--- config.mk ---
export PLATFORM = ihp-sg13g2
export DESIGN_NAME = contador_regressivo
export DESIGN_NICKNAME = d
export VERILOG_FILES = /design/src/rtl/contador_regressivo.sv
export SDC_FILE = /design/constraint.sdc
export NUM_CORES = 1
export LEC_CHECK = 0
export BUFFER_PORTS_ARGS = -buffer_cell sg13g2_buf_2
export CAP_MARGIN = 5
export CORE_AREA = 24 24 87 90
export CTS_CLUSTER_SIZE = 4
export DETAILED_ROUTE_END_ITERATION = 7
export DIE_AREA = 0 0 111 114
export PLACE_DENSITY = 0.72
export SYNTH_ARGS = -nofsm -noshare
export SYNTH_HDL_FRONTEND = slang
export SYNTH_SLANG_ARGS = --single-unit
--- constraint.sdc ---
create_clock -name clk -period 1.43 [get_ports clk]
set_clock_uncertainty 0.15 [all_clocks]
set_input_delay 0.2145 -clock clk [delete_from_list [all_inputs] [get_ports clk]]
set_output_delay 0.2145 -clock clk [all_outputs]
set_load 0.01 [all_outputs]
--- src/rtl/contador_regressivo.sv ---
// contador_regressivo: M:SS BCD countdown timer (0:00 .. 9:59) with load/start/stop control.
// Define INTERNAL_TICK_EN to derive the one-second tick from clk via TICKS_PER_SEC instead of tick_in.
module contador_regressivo #(
    parameter int TICKS_PER_SEC = 100
) (
    input  logic       clk,
    input  logic       rst_n,
    input  logic       tick_in,
    input  logic       load,
    input  logic [3:0] load_mins,
    input  logic [3:0] load_sec_tens,
    input  logic [3:0] load_sec_ones,
    input  logic       start,
    input  logic       stop,
    output logic [3:0] mins,
    output logic [3:0] sec_tens,
    output logic [3:0] sec_ones,
    output logic       running,
    output logic       zero,
    output logic       done
);

    typedef enum logic [1:0] {
        IDLE    = 2'd0,
        RUNNING = 2'd1,
        PAUSED  = 2'd2,
        DONE    = 2'd3
    } state_t;

    state_t     state_q, state_d;
    logic [3:0] mins_q, mins_d;
    logic [3:0] tens_q, tens_d;
    logic [3:0] ones_q, ones_d;
    logic       done_q, done_d;
    logic       tick;
    logic       count_zero;
    logic       last_sec;

    assign count_zero = (mins_q == 4'd0) && (tens_q == 4'd0) && (ones_q == 4'd0);
    assign last_sec   = (mins_q == 4'd0) && (tens_q == 4'd0) && (ones_q == 4'd1);

`ifdef INTERNAL_TICK_EN
    localparam int PW = (TICKS_PER_SEC > 1) ? $clog2(TICKS_PER_SEC) : 1;

    logic [PW-1:0] presc_q, presc_d;

    assign tick = (state_q == RUNNING) && (presc_q == PW'(TICKS_PER_SEC - 1));

    // Prescaler: restarts on entry to RUNNING, wraps on tick, holds elsewhere.
    always_comb begin
        presc_d = presc_q;
        if (state_d == RUNNING && state_q != RUNNING) begin
            presc_d = '0;
        end else if (state_q == RUNNING) begin
            presc_d = tick ? '0 : presc_q + PW'(1);
        end
    end

    // Prescaler register.
    always_ff @(posedge clk or negedge rst_n) begin
        if (!rst_n) begin
            presc_q <= '0;
        end else begin
            presc_q <= presc_d;
        end
    end
`else
    assign tick = tick_in;
`endif

    // Next state and next count; priority load > stop > start > tick.
    always_comb begin
        state_d = state_q;
        mins_d  = mins_q;
        tens_d  = tens_q;
        ones_d  = ones_q;
        done_d  = 1'b0;
        if (load && state_q != RUNNING) begin
            mins_d  = (load_mins > 4'd9) ? 4'd9 : load_mins;
            tens_d  = (load_sec_tens > 4'd5) ? 4'd5 : load_sec_tens;
            ones_d  = (load_sec_ones > 4'd9) ? 4'd9 : load_sec_ones;
            state_d = IDLE;
        end else if (stop && state_q == RUNNING) begin
            state_d = PAUSED;
        end else if (stop && state_q == PAUSED) begin
            mins_d  = 4'd0;
            tens_d  = 4'd0;
            ones_d  = 4'd0;
            state_d = IDLE;
        end else if (start && !count_zero &&
                     (state_q == IDLE || state_q == PAUSED)) begin
            state_d = RUNNING;
        end else if (tick && state_q == RUNNING) begin
            if (ones_q != 4'd0) begin
                ones_d = ones_q - 4'd1;
            end else begin
                ones_d = 4'd9;
                if (tens_q != 4'd0) begin
                    tens_d = tens_q - 4'd1;
                end else begin
                    tens_d = 4'd5;
                    mins_d = mins_q - 4'd1;
                end
            end
            if (last_sec) begin
                state_d = DONE;
                done_d  = 1'b1;
            end
        end
    end

    // State, count and done-pulse registers.
    always_ff @(posedge clk or negedge rst_n) begin
        if (!rst_n) begin
            state_q <= IDLE;
            mins_q  <= 4'd0;
            tens_q  <= 4'd0;
            ones_q  <= 4'd0;
            done_q  <= 1'b0;
        end else begin
            state_q <= state_d;
            mins_q  <= mins_d;
            tens_q  <= tens_d;
            ones_q  <= ones_d;
            done_q  <= done_d;
        end
    end

    assign mins     = mins_q;
    assign sec_tens = tens_q;
    assign sec_ones = ones_q;
    assign running  = (state_q == RUNNING);
    assign zero     = count_zero;
    assign done     = done_q;

endmodule

### Yosys cells after proc, flatten, opt, wreduce, memory -nomap -nowiden

Index checks and enable logic that the tools add are counted.

| storage, ports and cells | value |
|---|---|
| output and inout port bits | 15 |
| word-level logic and storage cells | 78 |
| flip-flop bits (word level) | 15 |

| operators by class | value |
|---|---|
| equal/unequal tests | 8 |
| add/subtract/negate cells | 3 |
| magnitude comparators | 3 |
| reductions and logical operators | 24 |
| muxes and demuxes | 35 |

Operators by type and width:

| cell | count |
|---|---|
| $mux W4 | 23 |
| $logic_not A4 Y1 | 3 |
| $mux W2 | 6 |
| $sub A4 B1 Y4 const B | 3 |
| $reduce_bool A5 Y1 | 2 |
| $logic_and A1 B1 Y1 | 9 |
| $ne A3 B3 Y1 const B | 3 |
| $gt A4 B4 Y1 const B | 2 |
| $reduce_bool A4 Y1 | 2 |
| $mux W1 | 6 |
| $reduce_and A5 Y1 | 1 |
| $eq A4 B1 Y1 const B | 1 |
| $gt A4 B3 Y1 const B | 1 |
| $reduce_and A4 Y1 | 1 |
| $reduce_and A3 Y1 | 1 |
| $reduce_bool A3 Y1 | 1 |
| $eq A2 B1 Y1 const B | 1 |
| $eq A2 B2 Y1 const B | 1 |
| $logic_not A2 Y1 | 1 |
| $ne A2 B1 Y1 const B | 1 |
| $ne A2 B2 Y1 const B | 1 |
| $reduce_and A2 Y1 | 1 |
| $logic_not A1 Y1 | 1 |
| $logic_or A1 B1 Y1 | 1 |

### Logic depth before layout (Yosys ltp)

Gate-level depths: netlist of the first run.

| depth | value |
|---|---|
| depth in word-level cells | 10 |
| gate-level depth with buffers | 7 |
| depth with buffers taken out | 6 |

### Least setup slack after synthesis of the first run

Ideal clock, no wire load.

| timing | value |
|---|---|
| path type | register to register |
| start | register ones_q[0], in the netlist sec_ones[0] |
| end | register mins_q[3], in the netlist mins[3] |
| buffers on the path | 0 |
| slack | 141 ps |
| required time | 1,158 ps |
| arrival time | 1,016 ps |
| cell stages (with the launch flop) | 6 |
| period minus slack after synthesis | 1,289 ps |
| cell sequence | dfrbpq_1 -> nor4_2 -> nand4_1 -> nor4_2 -> xnor2_1 -> o21ai_1 |

| on the way | value |
|---|---|
| longest elaborated chain between the ends | 7 |
| elaborated cells on any way between the ends | 9 |
| those cells by class | 2 x eq/ne; 7 x reduce/logical |

RTL lines:

| what | RTL line | source |
|---|---|---|
| start: declaration | 33 | `logic [3:0] ones_q, ones_d;` |
| start signal: assignment | 124 | `ones_q <= ones_d;` |
| $logic_not A4 Y1 | 39 | `assign count_zero = (mins_q == 4'd0) && (tens_q == 4'd0) && (ones_q == 4'd0);` |
| $logic_and A1 B1 Y1 | 39 |  |
| $logic_not A1 Y1 | 90 | `end else if (start && !count_zero &&` |
| $logic_and A1 B1 Y1 (2 in a row) | 90 |  |
| $ne A3 B3 Y1 (no source line) | - |  |
| $reduce_and A5 Y1 (no source line) * | - |  |
| end signal: assignment | 122 | `mins_q <= mins_d;` |
| end: declaration | 31 | `logic [3:0] mins_q, mins_d;` |

Mark *: on every way between the ends. The rest lies on a longest branch, timed or not.
A chain may end at the register's enable or synchronous reset.

### Worst setup path in the final report of the first run

| timing | value |
|---|---|
| start | register ones_q[1], in the netlist sec_ones[1] |
| end | output zero |

| on the way | value |
|---|---|
| longest elaborated chain between the ends | 2 |

RTL lines:

| what | RTL line | source |
|---|---|---|
| $logic_not A4 Y1 | 39 |  |
| $logic_and A1 B1 Y1 | 39 |  |
| end: declaration | 19 | `output logic zero,` |

Every way passes these cells.

==> out/results.ini, run 1 <==
[route]
vias=1084
drt-total-wl_um=4480
drc=0
drt-wirelength-per-cell_um=26.5
dr.pass1.iters=4
final_antenna_net_count=0
routed_via_density=6.41
drtIter0Drc=127

[worst_setup_path]
cp_top_family=simple AND/OR/NAND/NOR gates
critPathSlowestCell=dfrbpq_1
path_cells=nor4_2, buf_1, nand2_1, nor2_1, buf_2
critPathLaunchType=flip-flop
crit_buf_inv=2
crit_fanout=6
worst-path-stages=5
rr_worst_depth=5
worstSetupPathType=flip-flop to output pin
crit_arrival_ns=0.98
r2r-start=state_q[1]$_DFFE_PN0P_
cpPeakStageDelay_ns=0.24
worstPathRequired_ns=1.07
critPathCaptureType=output pin
cp-startpoint=sec_ones[1]$_DFFE_PN0P_

[power_and_ir_drop]
p_seq_frac=0.560
leakage_nw=109
peakVddDrop_mv=4.29
p_clk_frac=0.113
pwr-share-comb=0.327
p_sw_frac=0.317
total_power_mw=1.53
p_sw_mw=0.484
internal_power_mw=1.04
powerDensity_mw_per_mm2=698

[layout]
area_growth_syn_to_layout_pct=23.3
layout-drive-gt1-share=0.284
fin_nets=188
layout.area.seq_um2=738
fillers=227
fin_util=0.576
fin_cells=169
multi_input_area_um2=980
n_antenna_cell=0

[sta]
drv_fanout=0
setup_viol=0
rsz0062_at_grt=no
post-route-period-util=0.942
min_period_ns=1.35
setup_tns_ns=0
worst_pin_slew_ns=0.267
drv_slew=0
max_freq_mhz=742
max_slew_margin=0.893
finalHoldViolCount=0

[synthesis]
syn_area_mm2=0.00178
synth_flop_cell=dfrbpq_1
synth_seq_cells=15
yosysSeqAreaShare=0.413
yosysUniqueCellTypes=27
synth_nets=139
syn_inst=121
ys_warn_count=1
avgSynthCellArea_um2=14.7

[placed_design]
placed_cells=160
io_buffers=32
place.gp.congestion=0.525
dp_hpwl_um=3620

[cts]
cts_buffer_depth=2
clk_pin_slew_worst_paths_ns=0.05
cts_tree=done
numCtsBuffers=5
cts_sinks=15
ctsHtreeMaxLevel=2
clk_latency_ns=0.19
cts-root-buf=buf_2

[global_route]
grt_usage=0.0509
use_metal2=0.138
grt_overflow=0
grt_first_pass_wirelength_um=6920
busiest_layer=Metal2
use_metal4=0
grt.metal3_usage=0.0747
antenna_found_initial=0
grt_pass1_vias=1036
grt_max_degree=9

[hold_path]
hold_start=load_mins[3]
min_path_type=primary input to flip-flop
holdPathStages=3

[status]
outcome=finished, final reports clean

[run]
drv_cap=0

[floorplanning]
ioPinCount=33
fp.dieH_um=114
start_util=0.468
num_rows=16
die_x_um=111
num_tap_cells=0
core_mm2=0.00380
dieArea_mm2=0.0127

## tightest hold or removal path: stages
cell     delay [ns]
buf_2          0.07
nand2_1        0.03
o21ai_1        0.04
## cell families after synthesis
group                     count (synthesis)  synth area share
AOI/OAI and AO/OA                        36             0.195
buffers and inverters                     9            0.0357
xor gates and xnor gates                  1           0.00816
and+or+nand+nor                          57             0.317
muxes                                     3            0.0306
DFF                                      15             0.413
## layout by cell type (no fill, tap or decap), drive strengths merged, types with 3 or more instances in the layout
cell type	count
nor2b	7
dfrbpq	15
nand4	4
mux2	3
nor3	3
nor4	5
nand3b	5
nor2	13
buf	49
a21oi	10
nand2	10
a21o	4
o21ai	19
a22oi	3
inv	8
## power by group through the flow
stage / clock network, mW / logic (mW) / registers (mW)
after detailed placement: 0 / 0.489 / 0.857
final: 0.173 / 0.500 / 0.856
after floorplan: 0 / 0.256 / 0.860
after CTS: 0.178 / 0.492 / 0.850
after global placement: 0 / 0.471 / 0.852
after global routing: 0.204 / 0.556 / 0.871
## state kept, by name, summed over array words and instances, names as in the netlist
| signal | cells |
|---|---|
| done | 1 |
| state_q | 2 |
| mins | 4 |
| sec_tens | 4 |
| sec_ones | 4 |
## path summary, 6_finish.rpt
path / endpoint / slack, ns
max: zero / 0.08
min: mins[3]$_DFFE_PN0P_ / 0.05
max reg2reg: sec_tens[1]$_DFFE_PN0P_ / 0.12
min reg2reg: sec_tens[3]$_DFFE_PN0P_ / 0.15
max in group asynchronous: mins[0]$_DFFE_PN0P_ / 0.78
min in group asynchronous: sec_ones[1]$_DFFE_PN0P_ / 0.13
## final cells by class
| type | count | area share |
|---|---|---|
| sequential | 15 | 0.337 |
| timing repair buffer | 44 | 0.175 |
| multi-input combinational | 97 | 0.447 |
| clock inverter | 1 | 0.00248 |
| clock buffer | 5 | 0.0207 |
| inverter | 7 | 0.0182 |
## layer usage
| metal | up-vias | routed length (um) |
|---|---|---|
| Metal1 | 541 | - |
| Metal4 | 5 | 97 |
| Metal2 | 507 | 2440 |
| Metal5 | - | 7 |
| Metal3 | 31 | 1930 |
## through the flow
stage	hold slack (ns)	instance area, um2	worst slack, ns
after floorplan	0.148	1780	0.141
final	0.0503	2190	0.0831
after CTS	0.0427	2160	0.0596
after global placement	0.148	2110	0.146
after global routing	0.0300	2190	0.00484
after detailed placement	0.147	2110	0.124
## cells in the mapped netlist (4+ instances only)
cell	instances	area, um2
o21ai_1	19	172
dfrbpq_1	15	735
nor2_1	13	94.3
a21oi_1	10	90.7
nand2_1	10	72.6
nor2b_1	7	63.5
inv_1	6	32.7
nand3b_1	5	63.5
a21o_1	4	50.8
nand4_1	4	43.5
## repair_timing
action | CTS | global route
hold buffers | 0 | 0
setup buffers | 0 | 3
resized for setup | 0 | 4
endpoints found under the setup margin | 0 | 6
(Power assumes the default switching activity.)
==> inputs of run 2 (changes only) <==
- GPL_TIMING_DRIVEN: default -> 0
==> run 2 against run 1 <==
Net effect:
- utilization unchanged
- non-clock buffer count shrank 3
- via count fell by 3.7%
- sequential share of layout area did not move
- total power decreased by 1.9%
- first-iteration DRC count up 24%
- final cell count is 1.8% lower
- register-to-register slack lost 0.02 ns
- hold slack better by 0.0071 ns
- combinational power decreased by 6.6%
- count of clock-buffer cells in the layout stayed put
- die area stayed put
- critical endpoint unchanged
==> out/results.ini, run 2 (synthesis gave the netlist of run 1 again) <==
[global_route]
grt_max_degree=9  ; unchanged
grt_overflow=0  ; unchanged
grt_usage=0.0488  ; -0.00214
antenna_found_initial=0  ; unchanged
grt_first_pass_wirelength_um=6580  ; -4.9%
grt_pass1_vias=994  ; -4.1%

[worst_setup_path]
critPathSlowestCell=nor4_2
cpPeakStageDelay_ns=0.25  ; about the same
worstPathRequired_ns=1.07  ; about the same
critPathCaptureType=output pin
path_cells=nor4_2, nand2_1, nor2_1, buf_2
crit_buf_inv=1  ; -1
crit_fanout=5  ; -1
cp_top_family=simple AND/OR/NAND/NOR gates
crit_arrival_ns=0.97  ; about the same
critPathLaunchType=flip-flop
worstSetupPathType=flip-flop to output pin

[route]
routed_via_density=6.29  ; -1.9%
drt-total-wl_um=4240  ; -5.3%
route.metal3.wl_um=1800  ; -6.5%
final_antenna_net_count=0  ; unchanged
drt-wirelength-per-cell_um=25.5  ; -3.6%
dr_wl_metal4_um=126  ; +30%
drc=0  ; unchanged
dr.pass1.iters=4  ; unchanged
wl_metal2_um=2310  ; -5.5%
vias=1044  ; -3.7%
drtIter0Drc=158  ; +24%

[sta]
worst_pin_slew_ns=0.343  ; +0.0756 ns
fin_ws_ns=0.0998  ; +0.0167 ns
drv_slew=0  ; unchanged
rsz0062_at_grt=no
max_freq_mhz=752  ; +1.3%
min_period_ns=1.33  ; -0.0167 ns
setup_viol=0  ; unchanged
max_slew_margin=0.863  ; -0.0301
setup_tns_ns=0  ; unchanged
post-route-period-util=0.930  ; -0.0117
finalHoldViolCount=0  ; unchanged
drv_fanout=0  ; unchanged

[layout]
fillers=216  ; -4.8%
fin_util=0.576  ; unchanged
stdcell_area_mm2=0.00219  ; unchanged
area_growth_syn_to_layout_pct=23.3  ; unchanged
fin_nets=185  ; -1.6%
n_antenna_cell=0  ; unchanged
layout-drive-gt1-share=0.295  ; +0.0112
layout_common_cells=37 x buf_2, 19 x o21ai_1, 13 x nor2_1, 13 x dfrbpq_1, 10 x nand2_1
final_common_cell=buf_2

[hold_path]
min_path_type=primary input to flip-flop

[power_and_ir_drop]
internal_power_mw=1.03  ; -1.0%
powerDensity_mw_per_mm2=684  ; -1.9%
peakVddDrop_mv=7.74  ; +81%
leakage_nw=111  ; +1.3%
p_sw_mw=0.466  ; -3.8%
p_sw_frac=0.311  ; -0.00610
p_clk_frac=0.115  ; +0.002
p_seq_frac=0.573  ; +0.013
total_power_mw=1.50  ; -1.9%
pwr-share-comb=0.311  ; -0.016

[floorplanning]
start_util=0.468  ; unchanged
ioPinCount=33  ; unchanged
dieArea_mm2=0.0127  ; unchanged
num_tap_cells=0  ; unchanged
die_x_um=111  ; unchanged
fp.dieH_um=114  ; unchanged
core_mm2=0.00380  ; unchanged
num_rows=16  ; unchanged

[cts]
clk_pin_slew_worst_paths_ns=0.05  ; about the same
holdBufCountCts=0  ; unchanged
ctsHtreeMaxLevel=2  ; unchanged
cts_buffer_depth=2  ; unchanged
cts_tree=done
clk_latency_ns=0.19  ; about the same
cts_sinks=15  ; unchanged
cts-root-buf=buf_2
numCtsBuffers=5  ; unchanged

[placed_design]
post-place-ws_ns=-0.212  ; -0.336 ns
dp_hpwl_um=3360  ; -7.2%
place_area_mm2=0.00209  ; -1.1%
place.gp.congestion=0.521  ; -0.80%
io_buffers=31  ; -3.1%

[status]
outcome=finished, final reports clean

[run]
drv_cap=0  ; unchanged

==> run 2: cell types whose count changed in the layout (fill, tap and decap cells not counted) <==
cell     change
buf_2        -3
buf_1        -3
a21oi_1      -1
a21oi_2      +1
buf_4        +3
==> run 2: power by group through the flow <==
stage,sequential [mW],combinational [mW],clock (mW)
finish,0.860,0.467,0.173
global route,0.877,0.517,0.197
CTS,0.857,0.459,0.174
detailed placement,0.865,0.453,0
global placement,0.858,0.444,0
floorplan,0.860,0.256,0
==> run 2: timing repair <==
| action | CTS | global route |
|---|---|---|
| setup buffers | 1 | 3 |
| pin swaps | 1 | 2 |
| resized for setup | 2 | 3 |
| setup endpoints to repair | 6 | 9 |
==> run 2: path summary, 6_finish.rpt <==
path	startpoint	endpoint	slack (ns)	depth (start not counted)
worst max-delay path	sec_tens[1]$_DFFE_PN0P_	zero	0.1	4
worst min-delay path	load_mins[3]	mins[3]$_DFFE_PN0P_	0.06	3
worst max register to register	state_q[1]$_DFFE_PN0P_	sec_tens[1]$_DFFE_PN0P_	0.1	8
worst min register to register	sec_tens[3]$_DFFE_PN0P_	sec_tens[3]$_DFFE_PN0P_	0.15	2
max in group asynchronous	rst_n	mins[2]$_DFFE_PN0P_	0.80	2
min in group asynchronous	rst_n	sec_ones[1]$_DFFE_PN0P_	0.28	2
==> run 2: layout make-up <==
type                       instances  area [um2]  area share
buffer                             2        23.6      0.0108
clock buffer                       5        45.4      0.0207
clock inverter                     1        5.44     0.00248
inverter                           7        39.9      0.0182
multi-input combinational         97         985       0.450
sequential                        15         738       0.337
timing repair buffer              39         354       0.161
==> run 2: routing by layer <==
| layer | vias to the layer above | global-route usage | share of wire |
|---|---|---|---|
| Metal4 | 0 | 0 | 0.030 |
| Metal2 | 482 | 0.135 | 0.54 |
| Metal5 | - | 0 | 0 |
| Metal3 | 27 | 0.0693 | 0.43 |
| Metal1 | 535 | - | - |
==> run 2: stage by stage <==
step	std cells	hold WS (ns)
finish	166	0.0574
floorplan	121	0.148
detailed placement	156	0.142
global route	166	0.0418
global placement	152	0.138
CTS	163	0.0500
==> run 2: tightest hold or removal path: cells and delay by family <==
| family | cells | cell delay, ns |
|---|---|---|
| AND/OR/NAND/NOR | 1 | 0.04 |
| AO/OA/AOI/OAI | 1 | 0.04 |
| buffers and inverters | 1 | 0.07 |
==> inputs of run 3 (changes only) <==
- CTS_BUF_LIST: default -> sg13g2_buf_8
==> run 3 against run 2 <==
Net effect:
- setup slack worse by 0.0046 ns
- first-iteration DRC count down 7.0%
- utilization up 2.6 points
- count of clock-buffer cells in the layout unchanged
- sequential share of layout area down 1.4 points
- clock power up 120%
- highest routed layer unchanged
- final cell count up 1.8%
- via count up 2.3%
- sequential power up 0.6%
==> out/results.ini, run 3 (synthesis gave the netlist of run 1 again) <==
[sta]
setup_viol=0  ; unchanged
min_period_ns=1.33  ; +0.00459 ns
post-route-period-util=0.933  ; +0.00321
rsz0062_at_grt=no
drv_fanout=0  ; unchanged
max_slew_margin=0.900  ; +0.0364
drv_slew=0  ; unchanged
finalHoldViolCount=0  ; unchanged
worst_pin_slew_ns=0.251  ; -0.0913 ns
max_freq_mhz=749  ; -0.34%

[route]
wl_metal2_um=2340  ; +1.2%
routed_via_density=6.32  ; +0.48%
drt-total-wl_um=4290  ; +1.2%
final_antenna_net_count=0  ; unchanged
drt-wirelength-per-cell_um=25.4  ; -0.62%
drtIter0Drc=147  ; -7.0%
vias=1068  ; +2.3%
dr.pass1.iters=4  ; unchanged
drc=0  ; unchanged
route.metal3.wl_um=1800  ; -0.33%
dr_wl_metal4_um=154  ; +22%

[placed_design]
dp_hpwl_um=3360  ; unchanged
place.gp.congestion=0.521  ; unchanged
io_buffers=31  ; unchanged
placed_cells=156  ; unchanged

[worst_setup_path]
reg2reg_to=mins[2]$_DFFE_PN0P_
crit_fanout=5  ; unchanged
worstSetupPathType=flip-flop to flip-flop
critPathCaptureType=flip-flop
cp-startpoint=sec_tens[1]$_DFFE_PN0P_
cpPeakStageDelay_ns=0.25  ; about the same
critPathSlowestCell=nor4_2
cp_top_family=simple AND/OR/NAND/NOR gates
critPathLaunchType=flip-flop
crit_arrival_ns=1.20  ; +0.23 ns
crit_buf_inv=1  ; unchanged
r2r-start=sec_tens[1]$_DFFE_PN0P_
r2r_slack_ns=0.1  ; about the same
worst-path-stages=6  ; +2
worstPathRequired_ns=1.30  ; +0.23 ns
rr_worst_depth=6  ; -2
path_cells=nor4_2, nand4_1, buf_4, nor3_1, a21o_1, a21oi_1

[layout]
fin_util=0.602  ; +0.0258
fillers=204  ; -5.6%
final_common_cell=buf_2
layout-drive-gt1-share=0.302  ; +0.00659
fin_cells=169  ; +1.8%
layout_common_cells=34 x buf_2, 19 x o21ai_1, 13 x nor2_1, 13 x dfrbpq_1, 10 x nand2_1
n_antenna_cell=0  ; unchanged
fin_nets=188  ; +1.6%
area_growth_syn_to_layout_pct=28.8

[cts]
numCtsBuffers=5  ; unchanged
cts_buffer_depth=2  ; unchanged
holdBufCountCts=0  ; unchanged
clk_pin_slew_worst_paths_ns=0.02  ; -0.03 ns
cts_sinks=15  ; unchanged
cts-root-buf=buf_8
ctsHtreeMaxLevel=2  ; unchanged
cts_tree=done
clk_latency_ns=0.14  ; -0.05 ns

[power_and_ir_drop]
leakage_nw=108  ; -2.6%
powerDensity_mw_per_mm2=748  ; +9.3%
pwr-share-comb=0.275  ; -0.036
peakVddDrop_mv=7.76  ; +0.26%
p_sw_frac=0.282  ; -0.0282
internal_power_mw=1.23  ; +19%
p_sw_mw=0.484  ; +3.8%
p_clk_frac=0.220  ; +0.105
p_seq_frac=0.505  ; -0.068

[hold_path]
whs_endpoint=mins[3]$_DFFE_PN0P_
holdPathStages=3  ; unchanged
min_path_type=primary input to flip-flop
hold_start=load_mins[3]

[floorplanning]
num_rows=16  ; unchanged
start_util=0.468  ; unchanged
die_x_um=111  ; unchanged
num_tap_cells=0  ; unchanged
dieArea_mm2=0.0127  ; unchanged
ioPinCount=33  ; unchanged
core_mm2=0.00380  ; unchanged
fp.dieH_um=114  ; unchanged

[global_route]
grt_max_degree=9  ; unchanged
grt_first_pass_wirelength_um=6630  ; +0.78%
grt_overflow=0  ; unchanged
antenna_found_initial=0  ; unchanged
grt_usage=0.0494  ; +0.000575
grt_pass1_vias=994  ; unchanged

[status]
outcome=finished, final reports clean

[run]
drv_cap=0  ; unchanged

-- run 3: stage by stage --
stage	area, um2	setup slack, ns	power (mW)	setup TNS, ns	hold slack, ns
floorplan	1780	0.141	1.12	0	0.148
global placement	2060	-0.00219	1.30	-0.00219	0.138
detailed placement	2090	-0.212	1.32	-0.599	0.142
CTS	2230	0.00138	1.71	0	0.103
global route	2290	0.00967	1.81	0	0.110
finish	2290	0.0952	1.71	0	0.109
-- run 3: worst max path at each step --
stage / end / slack [ns]
after floorplan: mins[3]$_DFFE_PN0P_ / 0.14
after global placement: mins[3]$_DFFE_PN0P_ / -0.002
after detailed placement: sec_tens[1]$_DFFE_PN0P_ / -0.21
after CTS: sec_tens[1]$_DFFE_PN0P_ / 0.001
after global routing: mins[2]$_DFFE_PN0P_ / 0.01
final: mins[2]$_DFFE_PN0P_ / 0.1
-- run 3: power by group through the flow --
stage | clock network, mW | logic (mW) | registers, mW
after floorplan | 0 | 0.256 | 0.860
after global placement | 0 | 0.444 | 0.858
after detailed placement | 0 | 0.453 | 0.865
after CTS | 0.386 | 0.460 | 0.862
after global routing | 0.409 | 0.521 | 0.882
final | 0.377 | 0.472 | 0.865
-- run 3: per-layer routing --
metal	GRT usage	vias to the layer above	part of all wire
Metal1	-	544	-
Metal2	0.137	493	0.54
Metal3	0.0702	31	0.42
Metal4	0	0	0.036
Metal5	0	-	0
-- run 3: final cells by class --
type	count	area, um2	share of cell area
Sequential cell	15	738	0.323
Inverter	7	39.9	0.0174
Buffer	2	23.6	0.0103
Timing Repair Buffer	42	379	0.166
Multi-Input combinational cell	97	985	0.430
Clock inverter	1	5.44	0.00238
Clock buffer	5	118	0.0515
-- run 3: what timing repair did --
item / CTS / global route
hold endpoints to repair: 0 / 0
endpoints found under the setup margin: 6 / 7
resized for setup: 2 / 3
pin swaps: 1 / 4
setup buffers: 1 / 6
-- run 3: worst reg2reg max path: stages (launching register included) --
cell and delay, ns:
dfrbpq_1 0.21, nor4_2 0.25, nand4_1 0.19, buf_4 0.13, nor3_1 0.10, a21o_1 0.13, a21oi_1 0.06
